==> config.mk <==
export PLATFORM = asap7
export DESIGN_NAME = axi4_burst_to_axi4_stream
export DESIGN_NICKNAME = d
export VERILOG_FILES = /design/src/rtl/axi4_burst_to_axi4_stream.sv
export SDC_FILE = /design/constraint.sdc
export NUM_CORES = 1
export LEC_CHECK = 0
export ABC_AREA = 1
export ABC_CLOCK_PERIOD_IN_PS = 690
export BUFFER_PORTS_ARGS = -buffer_cell BUFx2_ASAP7_75t_R
export CORE_ASPECT_RATIO = 1.2
export CORE_MARGIN = 1.2
export CORE_UTILIZATION = 30
export CORNER = WC
export CTS_CLUSTER_DIAMETER = 25
export CTS_CLUSTER_SIZE = 14
export DETAILED_ROUTE_END_ITERATION = 8
export GPL_ROUTABILITY_DRIVEN = 0
export PLACE_DENSITY_LB_ADDON = 0.1
export RECOVER_POWER = 100
export SKIP_LAST_GASP = 1
export SYNTH_ARGS = -nofsm -noshare
export SYNTH_HDL_FRONTEND = slang
export SYNTH_SLANG_ARGS = --single-unit
==> constraint.sdc <==
# times in ps, capacitances in fF
create_clock -name clk_i -period 690 [get_ports clk_i]
set_clock_uncertainty 20 [all_clocks]
set_input_delay 0 -clock clk_i [delete_from_list [all_inputs] [get_ports clk_i]]
set_output_delay 0 -clock clk_i [all_outputs]
set_load 1 [all_outputs]
==> src/rtl/axi4_burst_to_axi4_stream.sv <==
// -----------------------------------------------------------------------------
// axi4_burst_to_axi4_stream
//
// Reads a packet of pkt_size_i bytes from AXI4 memory at addr_i. The start
// address is rounded down to the bus width. The data is issued as INCR read
// bursts of up to 256 beats, with only one burst outstanding at a time. Each
// R beat goes straight onto an AXI4-Stream master with zero latency:
// tvalid follows rvalid and rready follows tready, with no buffering.
//
// Optional feature (compile-time macro): AXI4_BURST_TO_STREAM_4K_SPLIT_EN
//   When defined, bursts are also cut at 4 KB address boundaries.
//
// The AXI4 master (burst_*) and the AXI4-Stream master (pkt_*) are flattened
// into individual ports. The write channel is tied off.
// DATA_WIDTH must be at least 16 bits and ADDR_WIDTH at least 12 bits.
//
// Ports
//   clk_i, rst_i          clock; asynchronous active-high reset
//   start_i               read request, sampled only while idle
//   pkt_size_i, addr_i    packet size (bytes) and start byte address
//   busy_o                high whenever a packet is in progress
//   rd_err_o              sticky: some RRESP != OKAY in the current packet
//   burst_aw*/w*/b*       AXI4 write channels (constant)
//   burst_ar*/r*          AXI4 read channels
//   pkt_t*                AXI4-Stream output
// -----------------------------------------------------------------------------
module axi4_burst_to_axi4_stream #(
  parameter int unsigned DATA_WIDTH         = 64,
  parameter int unsigned ADDR_WIDTH         = 32,
  parameter int unsigned ID_WIDTH           = 1,
  parameter int unsigned AWUSER_WIDTH       = 1,
  parameter int unsigned WUSER_WIDTH        = 1,
  parameter int unsigned ARUSER_WIDTH       = 1,
  parameter int unsigned MAX_PKT_SIZE_B     = 2048,
  parameter int unsigned MAX_PKT_SIZE_WIDTH = $clog2(MAX_PKT_SIZE_B)
) (
  input  logic                          clk_i,
  input  logic                          rst_i,
  input  logic                          start_i,
  input  logic [MAX_PKT_SIZE_WIDTH-1:0] pkt_size_i,
  input  logic [ADDR_WIDTH-1:0]         addr_i,
  output logic                          busy_o,
  output logic                          rd_err_o,
  // AXI4 write address channel (tied off)
  output logic [ID_WIDTH-1:0]           burst_awid_o,
  output logic [ADDR_WIDTH-1:0]         burst_awaddr_o,
  output logic [7:0]                    burst_awlen_o,
  output logic [2:0]                    burst_awsize_o,
  output logic [1:0]                    burst_awburst_o,
  output logic                          burst_awlock_o,
  output logic [3:0]                    burst_awcache_o,
  output logic [2:0]                    burst_awprot_o,
  output logic [3:0]                    burst_awqos_o,
  output logic [3:0]                    burst_awregion_o,
  output logic [AWUSER_WIDTH-1:0]       burst_awuser_o,
  output logic                          burst_awvalid_o,
  input  logic                          burst_awready_i,
  // AXI4 write data channel (tied off)
  output logic [DATA_WIDTH-1:0]         burst_wdata_o,
  output logic [DATA_WIDTH/8-1:0]       burst_wstrb_o,
  output logic                          burst_wlast_o,
  output logic [WUSER_WIDTH-1:0]        burst_wuser_o,
  output logic                          burst_wvalid_o,
  input  logic                          burst_wready_i,
  // AXI4 write response channel (always accepted)
  input  logic [ID_WIDTH-1:0]           burst_bid_i,
  input  logic [1:0]                    burst_bresp_i,
  input  logic                          burst_bvalid_i,
  output logic                          burst_bready_o,
  // AXI4 read address channel
  output logic [ID_WIDTH-1:0]           burst_arid_o,
  output logic [ADDR_WIDTH-1:0]         burst_araddr_o,
  output logic [7:0]                    burst_arlen_o,
  output logic [2:0]                    burst_arsize_o,
  output logic [1:0]                    burst_arburst_o,
  output logic                          burst_arlock_o,
  output logic [3:0]                    burst_arcache_o,
  output logic [2:0]                    burst_arprot_o,
  output logic [3:0]                    burst_arqos_o,
  output logic [3:0]                    burst_arregion_o,
  output logic [ARUSER_WIDTH-1:0]       burst_aruser_o,
  output logic                          burst_arvalid_o,
  input  logic                          burst_arready_i,
  // AXI4 read data channel
  input  logic [ID_WIDTH-1:0]           burst_rid_i,
  input  logic [DATA_WIDTH-1:0]         burst_rdata_i,
  input  logic [1:0]                    burst_rresp_i,
  input  logic                          burst_rlast_i,
  input  logic                          burst_rvalid_i,
  output logic                          burst_rready_o,
  // AXI4-Stream output
  output logic [DATA_WIDTH-1:0]         pkt_tdata_o,
  output logic [DATA_WIDTH/8-1:0]       pkt_tstrb_o,
  output logic [DATA_WIDTH/8-1:0]       pkt_tkeep_o,
  output logic                          pkt_tlast_o,
  output logic                          pkt_tvalid_o,
  input  logic                          pkt_tready_i
);

  localparam int unsigned DATA_WIDTH_B = DATA_WIDTH / 8;
  localparam int unsigned OFFS_W       = $clog2(DATA_WIDTH_B);
  // Word counter must hold both the packet word count and the value 256.
  localparam int unsigned WORDS_W = (MAX_PKT_SIZE_WIDTH + 1 > 10) ? MAX_PKT_SIZE_WIDTH + 1 : 10;

  typedef enum logic [1:0] {
    IDLE_S,
    CALC_BURST_S,
    ADDR_S,
    DATA_S
  } state_t;

  state_t                  state_q;
  logic                    arvalid_q;
  logic [ADDR_WIDTH-1:0]   araddr_q;
  logic [7:0]              arlen_q;
  logic [WORDS_W-1:0]      words_left_q;
  logic [ADDR_WIDTH-1:0]   cur_addr_q;
  logic [OFFS_W-1:0]       tail_q;
  logic                    rd_err_q;

  logic                    in_data;
  logic                    last_word;
  logic                    r_hs;
  logic [WORDS_W-1:0]      words_init;
  logic [WORDS_W-1:0]      burst_words;
  logic [DATA_WIDTH_B-1:0] strb_c;

  assign in_data   = (state_q == DATA_S);
  assign last_word = (words_left_q == WORDS_W'(1));
  assign r_hs      = in_data && burst_rvalid_i && pkt_tready_i;

  assign words_init = (WORDS_W'(pkt_size_i) + WORDS_W'(DATA_WIDTH_B - 1)) >> OFFS_W;

  // Length of the next burst: words remaining, capped at 256 beats
  // (and optionally cut at the next 4 KB boundary).
  always_comb begin
    burst_words = (words_left_q > WORDS_W'(256)) ? WORDS_W'(256) : words_left_q;
`ifdef AXI4_BURST_TO_STREAM_4K_SPLIT_EN
    begin
      logic [12:0] bytes_to_4k;
      logic [12:0] words_to_4k;
      bytes_to_4k = 13'h1000 - {1'b0, cur_addr_q[11:0]};
      words_to_4k = bytes_to_4k >> OFFS_W;
      // burst_words <= 256, so comparing in 13 bits is lossless.
      if (words_to_4k < 13'(burst_words)) begin
        burst_words = WORDS_W'(words_to_4k);
      end
    end
`endif
  end

  // On the final beat of a packet with a partial tail, only the low
  // tail_q bytes are valid.
  always_comb begin
    strb_c = '1;
    if (last_word && (tail_q != '0)) begin
      for (int unsigned i = 0; i < DATA_WIDTH_B; i++) begin
        if (i >= 32'(tail_q)) begin
          strb_c[i] = 1'b0;
        end
      end
    end
  end

  always_ff @(posedge clk_i or posedge rst_i) begin
    if (rst_i) begin
      state_q      <= IDLE_S;
      arvalid_q    <= 1'b0;
      araddr_q     <= '0;
      arlen_q      <= '0;
      words_left_q <= '0;
      cur_addr_q   <= '0;
      tail_q       <= '0;
      rd_err_q     <= 1'b0;
    end else begin
      case (state_q)
        IDLE_S: begin
          if (start_i && (pkt_size_i != '0)) begin
            words_left_q <= words_init;
            cur_addr_q   <= {addr_i[ADDR_WIDTH-1:OFFS_W], {OFFS_W{1'b0}}};
            tail_q       <= pkt_size_i[OFFS_W-1:0];
            rd_err_q     <= 1'b0;
            state_q      <= CALC_BURST_S;
          end
        end
        CALC_BURST_S: begin
          arlen_q   <= 8'(burst_words - WORDS_W'(1));
          araddr_q  <= cur_addr_q;
          arvalid_q <= 1'b1;
          state_q   <= ADDR_S;
        end
        ADDR_S: begin
          if (burst_arready_i) begin
            arvalid_q <= 1'b0;
            state_q   <= DATA_S;
          end
        end
        DATA_S: begin
          if (r_hs) begin
            words_left_q <= words_left_q - WORDS_W'(1);
            cur_addr_q   <= cur_addr_q + ADDR_WIDTH'(DATA_WIDTH_B);
            if (burst_rresp_i != 2'b00) begin
              rd_err_q <= 1'b1;
            end
            // The internal word count, not rlast, decides when the packet ends.
            if (last_word) begin
              state_q <= IDLE_S;
            end else if (burst_rlast_i) begin
              state_q <= CALC_BURST_S;
            end
          end
        end
        default: state_q <= IDLE_S;
      endcase
    end
  end

  assign busy_o   = (state_q != IDLE_S);
  assign rd_err_o = rd_err_q;

  assign burst_arid_o     = '0;
  assign burst_araddr_o   = araddr_q;
  assign burst_arlen_o    = arlen_q;
  assign burst_arsize_o   = 3'(OFFS_W);
  assign burst_arburst_o  = 2'b01;
  assign burst_arlock_o   = 1'b0;
  assign burst_arcache_o  = '0;
  assign burst_arprot_o   = '0;
  assign burst_arqos_o    = '0;
  assign burst_arregion_o = '0;
  assign burst_aruser_o   = '0;
  assign burst_arvalid_o  = arvalid_q;
  assign burst_rready_o   = in_data && pkt_tready_i;

  assign burst_awid_o     = '0;
  assign burst_awaddr_o   = '0;
  assign burst_awlen_o    = '0;
  assign burst_awsize_o   = '0;
  assign burst_awburst_o  = '0;
  assign burst_awlock_o   = 1'b0;
  assign burst_awcache_o  = '0;
  assign burst_awprot_o   = '0;
  assign burst_awqos_o    = '0;
  assign burst_awregion_o = '0;
  assign burst_awuser_o   = '0;
  assign burst_awvalid_o  = 1'b0;
  assign burst_wdata_o    = '0;
  assign burst_wstrb_o    = '0;
  assign burst_wlast_o    = 1'b0;
  assign burst_wuser_o    = '0;
  assign burst_wvalid_o   = 1'b0;
  assign burst_bready_o   = 1'b1;

  assign pkt_tdata_o  = burst_rdata_i;
  assign pkt_tstrb_o  = strb_c;
  assign pkt_tkeep_o  = strb_c;
  assign pkt_tlast_o  = in_data && last_word;
  assign pkt_tvalid_o = in_data && burst_rvalid_i;

  logic unused;
  assign unused = ^{burst_awready_i, burst_wready_i, burst_bid_i, burst_bresp_i,
                    burst_bvalid_i, burst_rid_i};

endmodule
==> asap7_excerpts/config.mk <==
# Some lines of asap7/config.mk
# The design's config.mk overrides what is set with ?=.
export DONT_USE_CELLS          = *x1p*_ASAP7* *xp*_ASAP7*
export DONT_USE_CELLS          += SDF* ICG*
export IO_PLACER_H             ?= M4
export IO_PLACER_V             ?= M5
export MIN_ROUTING_LAYER       ?= M2
export MIN_CLK_ROUTING_LAYER   ?= M4
export MAX_ROUTING_LAYER       ?= M7
==> asap7_excerpts/tech.lef <==
# Some lines of asap7/lef/asap7_tech_1x_201209.lef
LAYER M2
  TYPE ROUTING ;
  DIRECTION HORIZONTAL ;
  WIDTH 0.018 ;
  PITCH 0.045 0.036 ;
END M2
LAYER M3
  TYPE ROUTING ;
  DIRECTION VERTICAL ;
  PITCH 0.036 ;
  WIDTH 0.018 ;
END M3
LAYER M4
  TYPE ROUTING ;
  DIRECTION HORIZONTAL ;
  PITCH 0.048 ;
  WIDTH 0.024 ;
END M4
LAYER M5
  TYPE ROUTING ;
  DIRECTION VERTICAL ;
  PITCH 0.048 ;
  WIDTH 0.024 ;
END M5
LAYER M6
  TYPE ROUTING ;
  DIRECTION HORIZONTAL ;
  PITCH 0.064 ;
  WIDTH 0.032 ;
END M6
LAYER M7
  TYPE ROUTING ;
  DIRECTION VERTICAL ;
  PITCH 0.064 ;
  WIDTH 0.032 ;
  TYPE ROUTING ;
  DIRECTION VERTICAL ;
END M7
# Some lines of asap7/lef/asap7sc7p5t_28_R_1x_220121a.lef
SITE asap7sc7p5t
  CLASS CORE ;
  SIZE 0.054 BY 0.270 ;
END asap7sc7p5t
==> asap7_excerpts/setRC.tcl <==
# Some lines of asap7/setRC.tcl
# Resistance in kohm and capacitance in fF, per um of wire. Final timing uses extracted values instead.
set_layer_rc -layer M2 -resistance 4.62311E-02 -capacitance 1.84542E-01
set_layer_rc -layer M3 -resistance 3.63251E-02 -capacitance 1.53955E-01
set_layer_rc -layer M4 -resistance 2.03083E-02 -capacitance 1.89434E-01
set_layer_rc -layer M5 -resistance 1.93005E-02 -capacitance 1.71593E-01
set_layer_rc -layer M6 -resistance 1.18619E-02 -capacitance 1.76146E-01
set_layer_rc -layer M7 -resistance 1.25311E-02 -capacitance 1.47030E-01
set_wire_rc -signal -resistance 3.23151E-02 -capacitance 1.73323E-01
set_wire_rc -clock -resistance 5.13971E-02 -capacitance 1.44549E-01
==> asap7_excerpts/cells.lib <==
/* An excerpt, not the whole library; the values are those that the flow read. It holds, for a
   selection of cell families, the type with the most total area after synthesis of run 1. It also
   covers part of the worst setup path after synthesis of run 1. Delay tables are given for some
   arcs of that path, cut to the rows and columns near its slews and loads. Further tables are
   examples, with their first few index points only. All files have the units and conditions of the
   first. Other cells, attributes and tables are omitted. */
/* asap7/lib/NLDM/asap7sc7p5t_INVBUF_RVT_SS_nldm_220122.lib.gz */
library (asap7sc7p5t_INVBUF_RVT_SS_nldm_211120) {
  delay_model : table_lookup;
  capacitive_load_unit (1,ff);
  leakage_power_unit : "1pW";
  time_unit : "1ps";
  voltage_unit : "1V";
  nom_temperature : 100;
  nom_voltage : 0.63;
  operating_conditions (PVT_0P63V_100C) {
    process : 1;
    temperature : 100;
    voltage : 0.63;
  }
  power_lut_template (power_template_7x7_x1) {
    variable_1 : input_transition_time;
    variable_2 : total_output_net_capacitance;
  }
  cell (BUFx2_ASAP7_75t_R) {
    area : 0.0729;
    leakage_power () {
      value : 1885.9;
    }
    pin (Y) {
      direction : output;
      function : "A";
      internal_power () {
        related_pin : "A";
        rise_power (power_template_7x7_x1) {
          index_1 ("5, 10");
          index_2 ("1.44, 2.88, 5.76");
          values ( \
            "0.136934, 0.143171, 0.148052", \
            "0.135041, 0.141069, 0.146002" \
          );
        }
      }
    }
    pin (A) {
      direction : input;
      capacitance : 0.5065;
      rise_capacitance : 0.5065;
      fall_capacitance : 0.506375;
    }
  }
}
/* asap7/lib/NLDM/asap7sc7p5t_OA_RVT_SS_nldm_211120.lib.gz */
library (asap7sc7p5t_OA_RVT_SS_nldm_211120) {
  cell (OAI21x1_ASAP7_75t_R) {
    area : 0.11664;
    leakage_power () {
      value : 1909.21;
    }
    pin (Y) {
      direction : output;
      function : "(!A1 * !A2) + (!B)";
    }
    pin (A1) {
      direction : input;
      capacitance : 1.02824;
      rise_capacitance : 1.02824;
      fall_capacitance : 1.01848;
    }
    pin (A2) {
      direction : input;
      capacitance : 0.874367;
      rise_capacitance : 0.874367;
      fall_capacitance : 0.872499;
    }
    pin (B) {
      direction : input;
      capacitance : 1.16756;
      rise_capacitance : 1.16664;
      fall_capacitance : 1.16756;
    }
  }
}
/* asap7/lib/NLDM/asap7sc7p5t_SEQ_RVT_SS_nldm_220123.lib */
library (asap7sc7p5t_SEQ_RVT_SS_nldm_220123) {
  lu_table_template (delay_template_7x7) {
    variable_1 : input_net_transition;
    variable_2 : total_output_net_capacitance;
  }
  power_lut_template (passive_power_template_7x1) {
    variable_1 : input_transition_time;
  }
  cell (DFFASRHQNx1_ASAP7_75t_R) {
    area : 0.37908;
    leakage_power () {
      value : 4004.39;
    }
    pin (QN) {
      direction : output;
      function : "IQN";
      timing () {
        related_pin : "CLK";
        timing_sense : non_unate;
        timing_type : rising_edge;
        cell_rise (delay_template_7x7) {
          index_1 ("5, 10");
          index_2 ("2.88, 5.76");
          values ( \
            "97.0244, 119.339", \
            "98.8772, 121.191" \
          );
        }
      }
    }
    pin (CLK) {
      direction : input;
      capacitance : 0.433982;
      rise_capacitance : 0.433982;
      fall_capacitance : 0.433396;
      internal_power () {
        when : "(!D * !RESETN * !SETN * !QN)";
        rise_power (passive_power_template_7x1) {
          index_1 ("5, 10, 20");
          values ( \
            "0.212268, 0.210696, 0.208206" \
          );
        }
      }
    }
    pin (D) {
      direction : input;
      capacitance : 0.527811;
      rise_capacitance : 0.527811;
      fall_capacitance : 0.521693;
    }
    pin (RESETN) {
      direction : input;
      capacitance : 0.704025;
      rise_capacitance : 0.704025;
      fall_capacitance : 0.701066;
    }
    pin (SETN) {
      direction : input;
      capacitance : 1.02641;
      rise_capacitance : 1.02641;
      fall_capacitance : 1.0259;
    }
    ff (IQN,IQNN) {
      clear : "!SETN";
      clocked_on : "CLK";
      next_state : "!D";
      preset : "!RESETN";
    }
  }
}
/* asap7/lib/NLDM/asap7sc7p5t_SIMPLE_RVT_SS_nldm_211120.lib.gz */
library (asap7sc7p5t_SIMPLE_RVT_SS_nldm_211120) {
  lu_table_template (delay_template_7x7_x1) {
    variable_1 : input_net_transition;
    variable_2 : total_output_net_capacitance;
  }
  cell (AND2x2_ASAP7_75t_R) {
    area : 0.08748;
    pin (Y) {
      direction : output;
      function : "(A * B)";
      timing () {
        related_pin : "B";
        timing_sense : positive_unate;
        timing_type : combinational;
        cell_rise (delay_template_7x7_x1) {
          index_1 ("40, 80, 160");
          index_2 ("1.44, 2.88");
          values ( \
            "39.1545, 44.7979", \
            "48.3686, 54.1786", \
            "61.0362, 67.081" \
          );
        }
      }
    }
    pin (A) {
      direction : input;
      capacitance : 0.447496;
      rise_capacitance : 0.447496;
      fall_capacitance : 0.437154;
    }
    pin (B) {
      direction : input;
      capacitance : 0.490388;
      rise_capacitance : 0.489888;
      fall_capacitance : 0.490388;
    }
  }
  cell (NAND2x1_ASAP7_75t_R) {
    area : 0.08748;
    leakage_power () {
      value : 1019.9;
    }
    pin (Y) {
      direction : output;
      function : "(!A) + (!B)";
      timing () {
        related_pin : "A";
        timing_sense : negative_unate;
        timing_type : combinational;
        cell_rise (delay_template_7x7_x1) {
          index_1 ("10, 20, 40");
          index_2 ("0.72, 1.44");
          values ( \
            "16.7544, 21.5823", \
            "20.3222, 25.1208", \
            "27.0473, 32.5429" \
          );
        }
      }
    }
    pin (A) {
      direction : input;
      capacitance : 0.924899;
      rise_capacitance : 0.924899;
      fall_capacitance : 0.89242;
    }
    pin (B) {
      direction : input;
      capacitance : 0.924444;
      rise_capacitance : 0.924352;
      fall_capacitance : 0.924444;
    }
  }
  cell (NOR2x1_ASAP7_75t_R) {
    area : 0.08748;
    leakage_power () {
      value : 1352.53;
    }
    pin (Y) {
      direction : output;
      function : "(!A * !B)";
    }
    pin (A) {
      direction : input;
      capacitance : 0.940205;
      rise_capacitance : 0.913092;
      fall_capacitance : 0.940205;
    }
    pin (B) {
      direction : input;
      capacitance : 0.955654;
      rise_capacitance : 0.955654;
      fall_capacitance : 0.953931;
    }
  }
  cell (NOR2x2_ASAP7_75t_R) {
    area : 0.1458;
    pin (Y) {
      direction : output;
      function : "(!A * !B)";
      timing () {
        related_pin : "A";
        timing_sense : negative_unate;
        timing_type : combinational;
        cell_fall (delay_template_7x7_x1) {
          index_1 ("80, 160");
          index_2 ("2.88, 5.76");
          values ( \
            "38.6908, 49.063", \
            "53.5705, 68.2918" \
          );
        }
      }
    }
    pin (A) {
      direction : input;
      capacitance : 1.81013;
      rise_capacitance : 1.75854;
      fall_capacitance : 1.81013;
    }
    pin (B) {
      direction : input;
      capacitance : 1.92722;
      rise_capacitance : 1.92722;
      fall_capacitance : 1.9247;
    }
  }
}
Use of the excerpt's cells after synthesis of run 1
{"cell_type": "DFFASRHQNx1", "count": 85, "total_area_um2": 32.222}
{"cell_type": "BUFx2", "count": 256, "total_area_um2": 18.662}
{"cell_type": "NOR2x1", "count": 100, "total_area_um2": 8.748}
{"cell_type": "OAI21x1", "count": 72, "total_area_um2": 8.398}
{"cell_type": "NAND2x1", "count": 92, "total_area_um2": 8.048}
{"cell_type": "AND2x2", "count": 23, "total_area_um2": 2.012}
{"cell_type": "NOR2x2", "count": 3, "total_area_um2": 0.437}
{"cell_type": "types not in the excerpt (23)", "count": 278, "total_area_um2": 24.305}
{"cell_type": "all cells", "count": 909, "total_area_um2": 102.833}

Worst setup path after synthesis of run 1, arc by arc
OpenSTA, ideal clock, no wires.
{"block": "synth_launch", "kind": "register to register", "launch_clk_at_ps": 0.0}
{"cell_type": "DFFASRHQNx1", "arc": "CLK to QN", "edge_in_out": "rise to rise", "input_transition_ps": 0.0, "fanout": 5, "load_cap_fF": 4.93, "arc_delay_ps": 111.1, "out_arrival_ps": 111.1}
{"cell_type": "NOR2x2", "arc": "A to Y", "edge_in_out": "rise to fall", "input_transition_ps": 89.7, "fanout": 4, "load_cap_fF": 4.05, "arc_delay_ps": 44.9, "out_arrival_ps": 156.0}
{"cell_type": "NAND2x1", "arc": "B to Y", "edge_in_out": "fall to rise", "input_transition_ps": 45.5, "fanout": 2, "load_cap_fF": 1.84, "arc_delay_ps": 33.6, "out_arrival_ps": 189.6}
{"cell_type": "NOR2x1", "arc": "A to Y", "edge_in_out": "rise to fall", "input_transition_ps": 40.6, "fanout": 5, "load_cap_fF": 4.11, "arc_delay_ps": 42.1, "out_arrival_ps": 231.7}
{"cell_type": "NAND2x1", "arc": "B to Y", "edge_in_out": "fall to rise", "input_transition_ps": 51.9, "fanout": 6, "load_cap_fF": 4.69, "arc_delay_ps": 55.2, "out_arrival_ps": 286.9}
{"cell_type": "AND2x2", "arc": "B to Y", "edge_in_out": "rise to rise", "input_transition_ps": 77.4, "fanout": 2, "load_cap_fF": 2.06, "arc_delay_ps": 50.3, "out_arrival_ps": 337.1}
{"cell_type": "OAI21x1", "arc": "A1 to Y", "edge_in_out": "rise to fall", "input_transition_ps": 24.7, "fanout": 1, "load_cap_fF": 0.89, "arc_delay_ps": 16.1, "out_arrival_ps": 353.3}
{"cell_type": "NAND2x1", "arc": "A to Y", "edge_in_out": "fall to rise", "input_transition_ps": 23.5, "fanout": 1, "load_cap_fF": 0.53, "arc_delay_ps": 20.2, "out_arrival_ps": 373.5}
{"block": "synth_path_end", "t_arrival_ps": 373.5, "required_ps": 633.7, "setup_slack_ps": 260.3}

==> results list, run 1 <==
- The most critical setup path has its startpoint at state_q[0]$_DFFE_PP0P_.
* Hold Fails Final Rpt: 0
- Via density per instance: 5.42
- Dividing the detail-routed wire length by the instance count gives around 1.9 um.
* Total CTS buffers: 9
- Entering global routing, the biggest net connects 52 pins.
- Portion of the post-synthesis area used by sequential elements: 31.3%
- Setup repair after global routing missed its margin: false
- Status: finished, violations left
- The worst hold path belongs to the class input port to output port.
* Mean post-synth cell area: 0.113 sq um
- Max-slew violation total from the final report: 136
- Clock-pin slew was measured on the worst setup and hold paths at between 40 and 50 ps.
- Initial standard-cell utilization of the core: a little under a third
- The biggest area contributor in the post-synthesis netlist is DFFASRHQNx1.
- Data arrives at the worst endpoint at 669 ps.
* Cells on worst reg2reg path: 9
* Tightest hold margin: 1.52 ps
- For this run, the top clock speed supported by timing is 1.64 GHz.
* Worst Path Required: 748 ps
* Most common cell after layout, fill and taps aside: BUFx2
- Total of endpoints with negative setup slack in the final report: 0
- The netlist uses 30 different library cells.
- In this run the critical register-to-register path is launched from state_q[0]$_DFFE_PP0P_.
- Count of standard-cell rows: 74
- Measured against its own limit, the worst slew margin works out to -18.0%.
- Cell Area, Synth: 103 sq um
* Cell count after synthesis: 909
* Total Neg Setup Slack: 0 ps
* Max-Cap Viols: 0
- Number of levels the H-tree was split into: 3
- 412 I/O pins were placed.
* Number of global-route vias before repair: approximately 7900
- TritonCTS built the clock tree.
- The count of nets left with antenna violations once routing finished came out at 0.
- Yosys attributes the largest share of cell area to DFFASRHQNx1 (31%), BUFx2 (18%), NOR2x1 (8.5%).
* Buffer levels on the longest clock path: 2
- Global routing used 7.11% of the available tracks across all layers.
- Share of the clock period used by the worst path: 88.5%
* Half-perimeter wire length of the detailed placement result: 1860 um
- Clock latency on the worst-skew pair: roughly 100 ps
- For this run, the detailed router's first-pass iteration total came to 4.
* Area taken by multi-input logic gates: 46.4 sq um
- The library cells used most frequently in the layout, excluding fill and tap cells, are BUFx2 (343), TIELOx1 (162), NOR2x1 (100).
- For this run, design rule violations remaining after detail routing come to 0.
- Total wire length after detailed routing: 2640 um
* Start-to-end type of the worst setup path: flop to flop
- Count of antenna diodes in the layout: 0
* Cell Chain, Critical Path: NOR2x1, INVx2, NAND2x1, AOI21x1, BUFx2, AOI21x1, BUFx2, AOI21x1, BUFx2
- WP buf/inv: 4
* Global-route wire length before repair: 3930 um
- Layout Area Growth over Synthesis: 21.6%
- The sequential cells in the finished layout cover a total of 32.2 sq um.
- Maximum cell stage delay along the critical path: approximately 140 ps
- The first routing iteration left 58 violations.
* Power density cells: between 4000 and 5000 nW/um^2
- Number of input and output port buffers inserted: 105
- Worst path top cell family by delay: buffers and inverters
- Worst setup EP type: flop
- Critical hold path startpoint: burst_rdata_i[14]
* TritonCTS Sinks: 85
* Maximum fanout along the worst path: 39
- Setup fix buffers added after clock tree synthesis: 0
- Counting I/O delays and the setup requirement, the final critical path takes 610 ps.
- The setup check on the worst reg-to-reg path leaves a slack of 80 ps.
* Warnings, synthesis: 1
- In this run the worst setup path terminates at words_left_q[7]$_DFFE_PP0P_.
- Largest voltage drop on the vdd net: 0.913 mV
- At the pin with the least slew margin, the transition time is around 380 ps.
* Routed via count: 7589
- Share of cells above drive strength 1: 35.2%
- In this run the static leakage power is 1.16 uW.
* Dominant synthesized flop cell: DFFASRHQNx1
- Nets: 1371
- Area share of the largest cell type after synthesis: 31.3%
- Number of hold buffers added after cts: 230
* Master of the slowest instance on the critical path: INVx2
- The floorplan step defined a die boundary enclosing roughly 440 sq um.
- The final reports fail on slew limit.
- In this run the horizontal extent of the chip is between 15 and 20 um.
- The worst register-to-register path ends at words_left_q[7]$_DFFE_PP0P_.
- After synthesis, the share of flip-flops with an asynchronous set or reset is 100%.
- In this run the vertical extent of the chip is roughly 23 um.
* CP startpoint kind: flop
- Global-route congestion overflow total: 0
* Synthesized flop and latch total: 85
- CTS Root Buffer Type: BUFx4
* Crit path depth: 9
* Area of the core: 337 sq um
- Number of fillers in the final layout: roughly 1900
[worst min path at each step]
stage	depth (start not counted)	slack (ps)	end
floorplan	2	-13	cur_addr_q[15]$_DFFE_PP0P_
global placement	0	-20	pkt_tdata_o[0]
detailed placement	0	-20	pkt_tdata_o[0]
CTS	1	2	pkt_tdata_o[23]
global route	1	2	pkt_tdata_o[12]
finish	1	2	pkt_tdata_o[14]
[per-layer routing]
layer | vias to the layer above | global-route usage, % | wire, um
M2 | 3907 | 14.0 | 953
M1 | 2999 | - | -
M6 | 0 | 0 | 0
M3 | 498 | 14.4 | 1220
M7 | - | 0 | 0
M5 | 0 | 3.04 | 177
M4 | 185 | 3.44 | 286
[cells in the mapped netlist, types with 6 or more instances]
cell / count
BUFx2: 256
XOR2x2: 14
OR2x2: 17
INVx1: 96
NAND2x1: 92
AO21x1: 44
OA21x2: 15
OAI21x1: 72
BUFx3: 9
DFFASRHQNx1: 85
AOI21x1: 40
AND3x1: 11
NOR2x1: 100
AND2x2: 23
NAND3x1: 6
[area by class of cell]
type / instances / area share (%)
Tie cell: 253 / 8.85
Clock inverter: 5 / 0.315
Sequential cell: 85 / 25.8
Clock buffer: 11 / 1.04
Inverter: 97 / 3.41
Tap cell: 148 / 3.45
Timing Repair Buffer: 344 / 20.1
Multi-Input combinational cell: 458 / 37.1
[through the flow]
step	utilization (%)	cell area (sq um)	power, uW	std cells	worst slack [ps]
2_1_floorplan	-	114	410	1160	260
3_3_place_gp	31.7	107	441	1155	205
3_5_place_dp	31.7	107	441	1155	205
4_1_cts	37.3	125	544	1401	130
5_1_grt	37.2	125	567	1401	54.0
6_report	37.2	125	538	1401	79.6
[flip-flops by register name, indices dropped and copies added (netlist names)]
name / cells
burst_araddr_o: 29
cur_addr_q: 29
words_left_q: 12
burst_arlen_o: 8
tail_q: 3
state_q: 2
burst_arvalid_o: 1
rd_err_o: 1
[power breakdown]
group          internal (uW)  switching (uW)  total (uW)
Clock                   29.5            42.8        72.3
Combinational            129             130         260
Sequential               163            42.7         206
[logic make-up (layout without fill, tap and decap cells)]
kind of cell | count (synthesis) | count (layout) | synth area share [%]
AO/OA/AOI/OAI | 176 | 176 | 18.7
flip-flops | 85 | 85 | 31.3
other | 2 | 253 | 0.0851
buffers and inverters | 364 | 457 | 23.5
AND/OR/NAND/NOR | 266 | 266 | 23.9
XOR/XNOR | 16 | 16 | 2.50
Note: power is estimated with default switching activity, not from simulation.
==> inputs of run 2 (changes only) <==
Settings changed: HOLD_SLACK_MARGIN from default to 3.0.
==> run 2 against run 1 <==
The run still ends with slew limit unresolved; register-to-register slack hardly changed; setup slack gained 1.0 ps; clock power about the same; flip-flop and latch count unchanged; die area unchanged; non-clock buffer count grew 58; global-route usage about the same; cell count increased by 4.1%; routed wire length is 2.2% higher; sequential share of layout area down 0.84 points; power grew 0.81%; critical path type unchanged; largest cell class unchanged.
==> results list, run 2 (same netlist as run 1, synthesis figures left out) <==
* Start-to-end type of the worst setup path: flop to flop (unchanged)
- The later-pin clock latency in the skew report came to 100 ps (about the same).
* Transition at the pin with the smallest max-transition slack: 377 ps (was 378 ps)
* Area after detailed placement: 107 sq um (unchanged)
- Hold Fails Final Rpt: 0 (unchanged)
- Nets: 1429 (was 1371)
- Cell area after layout: 129 sq um (was 125 sq um)
- Layout Area Growth over Synthesis: 25.8% (was 21.6%)
- The beginning of the critical path was state_q[0]$_DFFE_PP0P_ (unchanged).
- The post-detailed-route wirelength per cell came to 1.85 um (was 1.89 um).
- Power density cells: 4200 nW/um^2 (was 4300 nW/um^2)
- The deepest level of the CTS H-tree is 3 (unchanged).
- Maximum cell stage delay along the critical path: 135 ps (was 136 ps)
- The final-report max-slew violation count came to 136 (unchanged).
- The total global routing track utilization was 7.12% (was 7.11%).
- Clk slew on worst S/H paths: 44 ps (about the same)
- Global-route wire length before repair: 3940 um (was 3930 um)
- The register-to-register setup slack was 81 ps (was 80 ps).
* Most frequent cells in the layout: BUFx2 (401), TIELOx1 (162), NOR2x1 (100) (was BUFx2 (343), TIELOx1 (162), NOR2x1 (100))
- The site row count was 74 (unchanged).
- The static leakage power was 1.21 uW (was 1.16 uW).
- The half-perimeter wire length after placement came to 1860 um (unchanged).
- DRC errors left: 0 (unchanged)
* Number of nets still failing antenna checks after routing: 0 (unchanged)
* Global-route congestion overflow total: 0 (unchanged)
- The clock root buffer was BUFx4 (unchanged).
* Violations in the final reports: slew limit (unchanged)
* Area of the core: 337 sq um (unchanged)
- The vias per cell is 5.36 (was 5.42).
- Share of cells above drive strength 1: 38.1% (was 35.2%)
- Max-Slew Margin vs Limit: -18.0% (about the same)
* Class of the worst hold path: input port to output port (unchanged)
- Number of iterations in the first detailed-routing pass: 4 (unchanged)
- Die span in x: 19.3 um (unchanged)
- Setup repair after global routing missed its margin: false (unchanged)
* Master of the slowest instance on the critical path: INVx2 (unchanged)
- The via count is 7827 (was 7589).
* Chip Height: 22.7 um (unchanged)
- Die Area: 438 sq um (unchanged)
- Number of DRC markers after the initial detailed-route iteration: 62 (was 58)
- Number of global-route vias before repair: 7949 (was 7947)
- Setup fix buffers added after clock tree synthesis: 0 (unchanged)
* Maximum fanout along the worst path: 39 (unchanged)
* Clock tree from TritonCTS: built (unchanged)
- TritonCTS Sinks: 85 (unchanged)
- Total wire length after detailed routing: 2700 um (was 2640 um)
- Initial standard-cell utilization of the core: 30.5% (unchanged)
- The data required time of the critical path was 748 ps (about the same).
- Terminus of the critical flop-to-flop path: words_left_q[7]$_DFFE_PP0P_ (unchanged)
* Max-Cap Viols: 0 (unchanged)
- The sum of internal, switching and leakage power came to 543 uW (was 538 uW).
- Utilization after layout: 38.4% (was 37.2%)
- Final Critical Period: 609 ps (was 610 ps)
- Largest voltage drop on the vdd net: 0.906 mV (was 0.913 mV)
- The kind of start point of the critical path was a flop (unchanged).
- Achievable clock frequency: 1.64 GHz (about the same)
- Most common cell after layout, fill and taps aside: BUFx2 (unchanged)
- Maximum number of pins on one net before global-route repair: 52 (unchanged)
- Cell Chain, Critical Path: NOR2x1, INVx2, NAND2x1, AOI21x1, BUFx2, AOI21x1, BUFx2, AOI21x1, BUFx2 (unchanged)
* I/O pin total: 412 (unchanged)
- Share of the clock period used by the worst path: 88.3% (was 88.5%)
- Number of fillers in the final layout: 1911 (was 1909)
- The source of the worst register-to-register timing path was state_q[0]$_DFFE_PP0P_ (unchanged).
- Total of endpoints with negative setup slack in the final report: 0 (unchanged)
* Total Neg Setup Slack: 0 ps (unchanged)
- The number of buffer cells added on primary ports was 105 (unchanged).
- Count of antenna diodes in the layout: 0 (unchanged)
- The maximum buffer depth of the clock tree was 2 (unchanged).
- Status: finished, violations left (unchanged).
- The total clock buffers created by CTS is 9 (unchanged).
* Worst setup EP type: flop (unchanged)
- The capture point of the worst path is words_left_q[7]$_DFFE_PP0P_ (unchanged).
- Data arrival time of the worst path: 668 ps (was 669 ps)
- The depth of the most critical reg-to-reg path came to 9 (unchanged).
-- run 2: changes by cell type in the layout (fill, tap and decap cells not counted), sizes merged --
cell | previous run | this run
BUF | 355 | 413
-- run 2: worst min path at each step --
stage | start | endpoint | slack (ps) | cells past startpoint
floorplan | addr_i[15] | cur_addr_q[15]$_DFFE_PP0P_ | -13 | 2
finish | burst_rdata_i[57] | pkt_tdata_o[57] | 2 | 1
detailed placement | burst_rdata_i[0] | pkt_tdata_o[0] | -20 | 0
global route | burst_rdata_i[57] | pkt_tdata_o[57] | 3 | 1
global placement | burst_rdata_i[0] | pkt_tdata_o[0] | -20 | 0
CTS | burst_rdata_i[40] | pkt_tdata_o[40] | 2 | 1
-- run 2: final cells by class --
| cell class | instances | area [sq um] | share of cell area, % |
|---|---|---|---|
| clock buffer | 11 | 1.30 | 1.00 |
| tie | 253 | 11.1 | 8.56 |
| multi-input combinational | 458 | 46.4 | 35.9 |
| timing repair buffer | 402 | 29.3 | 22.7 |
| clock inverter | 5 | 0.394 | 0.304 |
| tap | 148 | 4.32 | 3.34 |
| inverter | 97 | 4.27 | 3.30 |
| sequential | 85 | 32.2 | 24.9 |
-- run 2: what timing repair did --
item | in CTS | in global routing
hold endpoints to repair | 161 | 54
setup endpoints to repair | 0 | 0
hold buffers | 235 | 53
-- run 2: metrics by stage --
step                      instances  setup slack [ps]  hold WS, ps
after floorplan                1160               260        -12.8
after global placement         1155               205        -20.0
after detailed placement       1155               205        -20.0
after CTS                      1406               130         1.85
after global routing           1459              54.0         3.04
final                          1459              80.6         1.81
-- run 2: report_power, final --
group          internal, uW  leakage (uW)  switching, uW
registers               163         0.201           42.8
clock network          29.5        0.0284           42.6
logic                   132         0.983            131
-- run 2: worst max-delay path, delay by kind of cell (launching register included) --
kind / cells / cell delay [ps]
buf+inv: 4 / 241
flops: 1 / 120
simple gates: 2 / 109
compound gates: 3 / 60
-- run 2: layer usage --
metal | routed length (um) | track usage (%)
M2 | 972 | 14.1
M7 | 0 | 0
M3 | 1270 | 14.4
M5 | 173 | 3.04
M6 | 0 | 0
M4 | 280 | 3.38
==> inputs of run 3 (changes only) <==
Settings changed: CAP_MARGIN from default to 10, MAX_ROUTING_LAYER from default to M5.
==> run 3 against run 2 <==
Final area increased by 0.14%; sequential power about the same; combinational power about the same; fmax increased by 3.0%; sequential share of layout area about the same; the flow still finishes with violations (slew limit); cell count unchanged; power increased by 2.3%; die area unchanged; largest cell class unchanged.
==> results list, run 3 (same netlist as run 1, synthesis figures left out) <==
- Status: finished, violations left (unchanged).
- Violations in the final reports: slew limit (unchanged).
- The first-iteration detailed-routing DRC count came to 50 (was 62).
- The number of placed cells counting well taps came to 1158 (was 1155).
- The most common cell after layout, fill and taps aside is BUFx2 (unchanged).
* Reg-to-reg setup timing slack: 98 ps (was 81 ps)
- I/O pin total: 412 (unchanged)
* Global-route congestion overflow total: 0 (unchanged)
* Final Critical Period: 592 ps (was 609 ps)
* Total of endpoints with negative setup slack in the final report: 0 (unchanged)
- Max-Slew Margin vs Limit: -19.6% (was -18.0%)
- The number of antenna cells inserted is 0 (unchanged).
- Utilization after layout: 38.5% (was 38.4%)
- CTS Root Buffer Type: BUFx4 (unchanged)
- Fraction of power spent switching nets: 38.9% (was 39.8%)
- Worst setup EP type: flop (unchanged)
* Maximum cell stage delay along the critical path: 163 ps (was 135 ps)
* All-Layer GR Usage: 9.40% (was 7.12%)
* Chip Height: 22.7 um (unchanged)
- The layout filler cell count was 1889 (was 1911).
- Portion of total power attributed to sequential cells: 37.3% (was 38.0%)
* Clock latency on the worst-skew pair: 99 ps (was 100 ps)
- Internal power consumption: 338 uW (was 325 uW)
- The total clock buffers created by CTS is 9 (unchanged).
* Crit-path most repeated cell: BUFx2
* Share of the clock period used by the worst path: 85.8% (was 88.3%)
- The full die area came to 438 sq um (unchanged).
- Data arrival time of the worst path: 640 ps (was 668 ps)
- Share of cells above drive strength 1: 38.0% (was 38.1%)
* Area taken by multi-input logic gates: 46.3 sq um (was 46.4 sq um)
- The horizontal die dimension was 19.3 um (unchanged).
- Register Area: 32.2 sq um (unchanged)
* Clock network fraction of total power: 15.2% (was 13.3%)
- Grt M2 use: 14.8% (was 14.1%)
- The family with the most delay on the worst path was buffers and inverters (unchanged).
* Count of standard-cell rows: 74 (unchanged)
* Clk slew on worst S/H paths: 40 ps (was 44 ps)
- The global-route track usage on M3 was 14.7% (was 14.4%).
- The synthesis-to-finish area growth is 25.9% (was 25.8%).
- Clock tree from TritonCTS: built (unchanged)
- DRC errors left: 0 (unchanged)
- Nets: 1429 (unchanged)
* Number of nets still failing antenna checks after routing: 0 (unchanged)
* Per-cell routed wire length: 1.86 um (was 1.85 um)
- Area after detailed placement: 107 sq um (about the same)
- The core area was 337 sq um (unchanged).
* Cell area after layout: 130 sq um (was 129 sq um)
- The most used routing layer was M2 (was M3).
- The number of buffers inserted to repair setup after CTS was 0 (unchanged).
* CP startpoint kind: flop (unchanged)
- The class of the tightest hold or removal check is input port to output port (unchanged).
- Half-perimeter wire length of the detailed placement result: 1870 um (was 1860 um)
- Combinational power share: 47.6% (was 48.7%)
- Hold Fails Final Rpt: 0 (unchanged)
- Maximum fanout along the worst path: 39 (unchanged)
- Most frequent cells in the layout: BUFx2 (403), TIELOx1 (162), NOR2x1 (100) (was BUFx2 (401), TIELOx1 (162), NOR2x1 (100))
- Largest voltage drop on the vdd net: 0.921 mV (was 0.906 mV)
- Number of global-route vias before repair: 7903 (was 7949)
* Max-slew violation total from the final report: 111 (was 136)
* Worst Path Required: 738 ps (was 748 ps)
- The critical path's slowest cell was BUFx2 (was INVx2).
- Max-Cap Viols: 0 (unchanged)
* Via density per instance: 5.40 (was 5.36)
* WP buf/inv: 3 (was 4)
- Maximum number of pins on one net before global-route repair: 52 (unchanged)
* Start-to-end type of the worst setup path: flop to flop (unchanged)
* Power density cells: 4290 nW/um^2 (was 4200 nW/um^2)
* Routed via count: 7872 (was 7827)
* Setup repair after global routing missed its margin: false (unchanged)
- Cell Chain, Critical Path: NOR2x1, BUFx2, AND4x1, AOI22x1, BUFx2, OAI21x1, BUFx2 (was NOR2x1, INVx2, NAND2x1, AOI21x1, BUFx2, AOI21x1, BUFx2, AOI21x1, BUFx2)
- The starting density of the core is 30.5% (unchanged).
- M4 global-route usage: 2.48% (was 3.38%)
- The overall routed net length is 2720 um (was 2700 um).
- Buffer levels on the longest clock path: 2 (unchanged)
* Transition at the pin with the smallest max-transition slack: 383 ps (was 377 ps)
* Achievable clock frequency: 1.69 GHz (was 1.64 GHz)
- Leakage component of the power: 1.22 uW (was 1.21 uW)
- The power dissipated by switching net loads came to 216 uW (about the same).
* Number of iterations in the first detailed-routing pass: 3 (was 4)
- The number of buffer cells added on primary ports came to 105 (unchanged).
* Global-route wire length before repair: 3960 um (was 3940 um)
- Number of levels the H-tree was split into: 3 (unchanged)
* TritonCTS Sinks: 85 (unchanged)
* Total Neg Setup Slack: 0 ps (unchanged)
* Number of standard cells in the layout, taps in and fillers out: 1459 (unchanged)
## run 3: cell types whose count changed in the layout (fill, tap and decap cells not counted), sizes merged
cell / before / now
BUF: 413 / 417
INV: 102 / 98
## run 3: routing by layer
| metal | up-vias | wire length, um |
|---|---|---|
| M7 | - | 0 |
| M6 | 0 | 0 |
| M5 | 0 | 190 |
| M4 | 194 | 245 |
| M3 | 484 | 1270 |
| M2 | 4078 | 1010 |
| M1 | 3116 | - |
## run 3: per-stage QoR
| step | total power, uW | hold WS, ps | worst slack [ps] |
|---|---|---|---|
| after floorplan | 410 | -12.8 | 260 |
| after global placement | 442 | -20.0 | 191 |
| after detailed placement | 442 | -20.0 | 193 |
| after CTS | 556 | 1.91 | 131 |
| after global routing | 583 | 3.01 | 67.0 |
| final | 555 | 1.87 | 98.3 |
## run 3: worst paths after layout
path / end / from / cells after the start
max: cur_addr_q[13]$_DFFE_PP0P_ / state_q[0]$_DFFE_PP0P_ / 7
min: pkt_tdata_o[57] / burst_rdata_i[57] / 1
max reg2reg: cur_addr_q[13]$_DFFE_PP0P_ / state_q[0]$_DFFE_PP0P_ / 7
min reg2reg: burst_araddr_o[20]$_DFFE_PP0P_ / burst_araddr_o[20]$_DFFE_PP0P_ / 2
max in group asynchronous: rd_err_o$_DFFE_PP0P_ / rst_i / 6
min in group asynchronous: cur_addr_q[29]$_DFFE_PP0P_ / rst_i / 6
## run 3: worst register-to-register path: stages (launching register included)
cell and delay [ps]:
DFFASRHQNx1 125, NOR2x1 40, BUFx2 163, AND4x1 105
AOI22x1 20, BUFx2 46, OAI21x1 17, BUFx2 29
## run 3: area by class of cell
type / instances / area share (%)
clock buffer: 15 / 1.51
multi-input combinational: 458 / 35.7
sequential: 85 / 24.9
timing repair buffer: 402 / 22.6
inverter: 97 / 3.30
tap: 148 / 3.33
clock inverter: 1 / 0.0676
tie: 253 / 8.55
## run 3: timing repair
item	4_1_cts	5_1_grt
setup endpoints to repair	0	0
hold buffers	236	49
hold endpoints to repair	162	49
## run 3: power groups by stage
stage	clock network, uW	registers (uW)	logic [uW]
finish	84.2	207	264
global route	89.4	211	283
CTS	85.6	207	263
detailed placement	0	210	231
global placement	0	210	231
floorplan	0	202	208
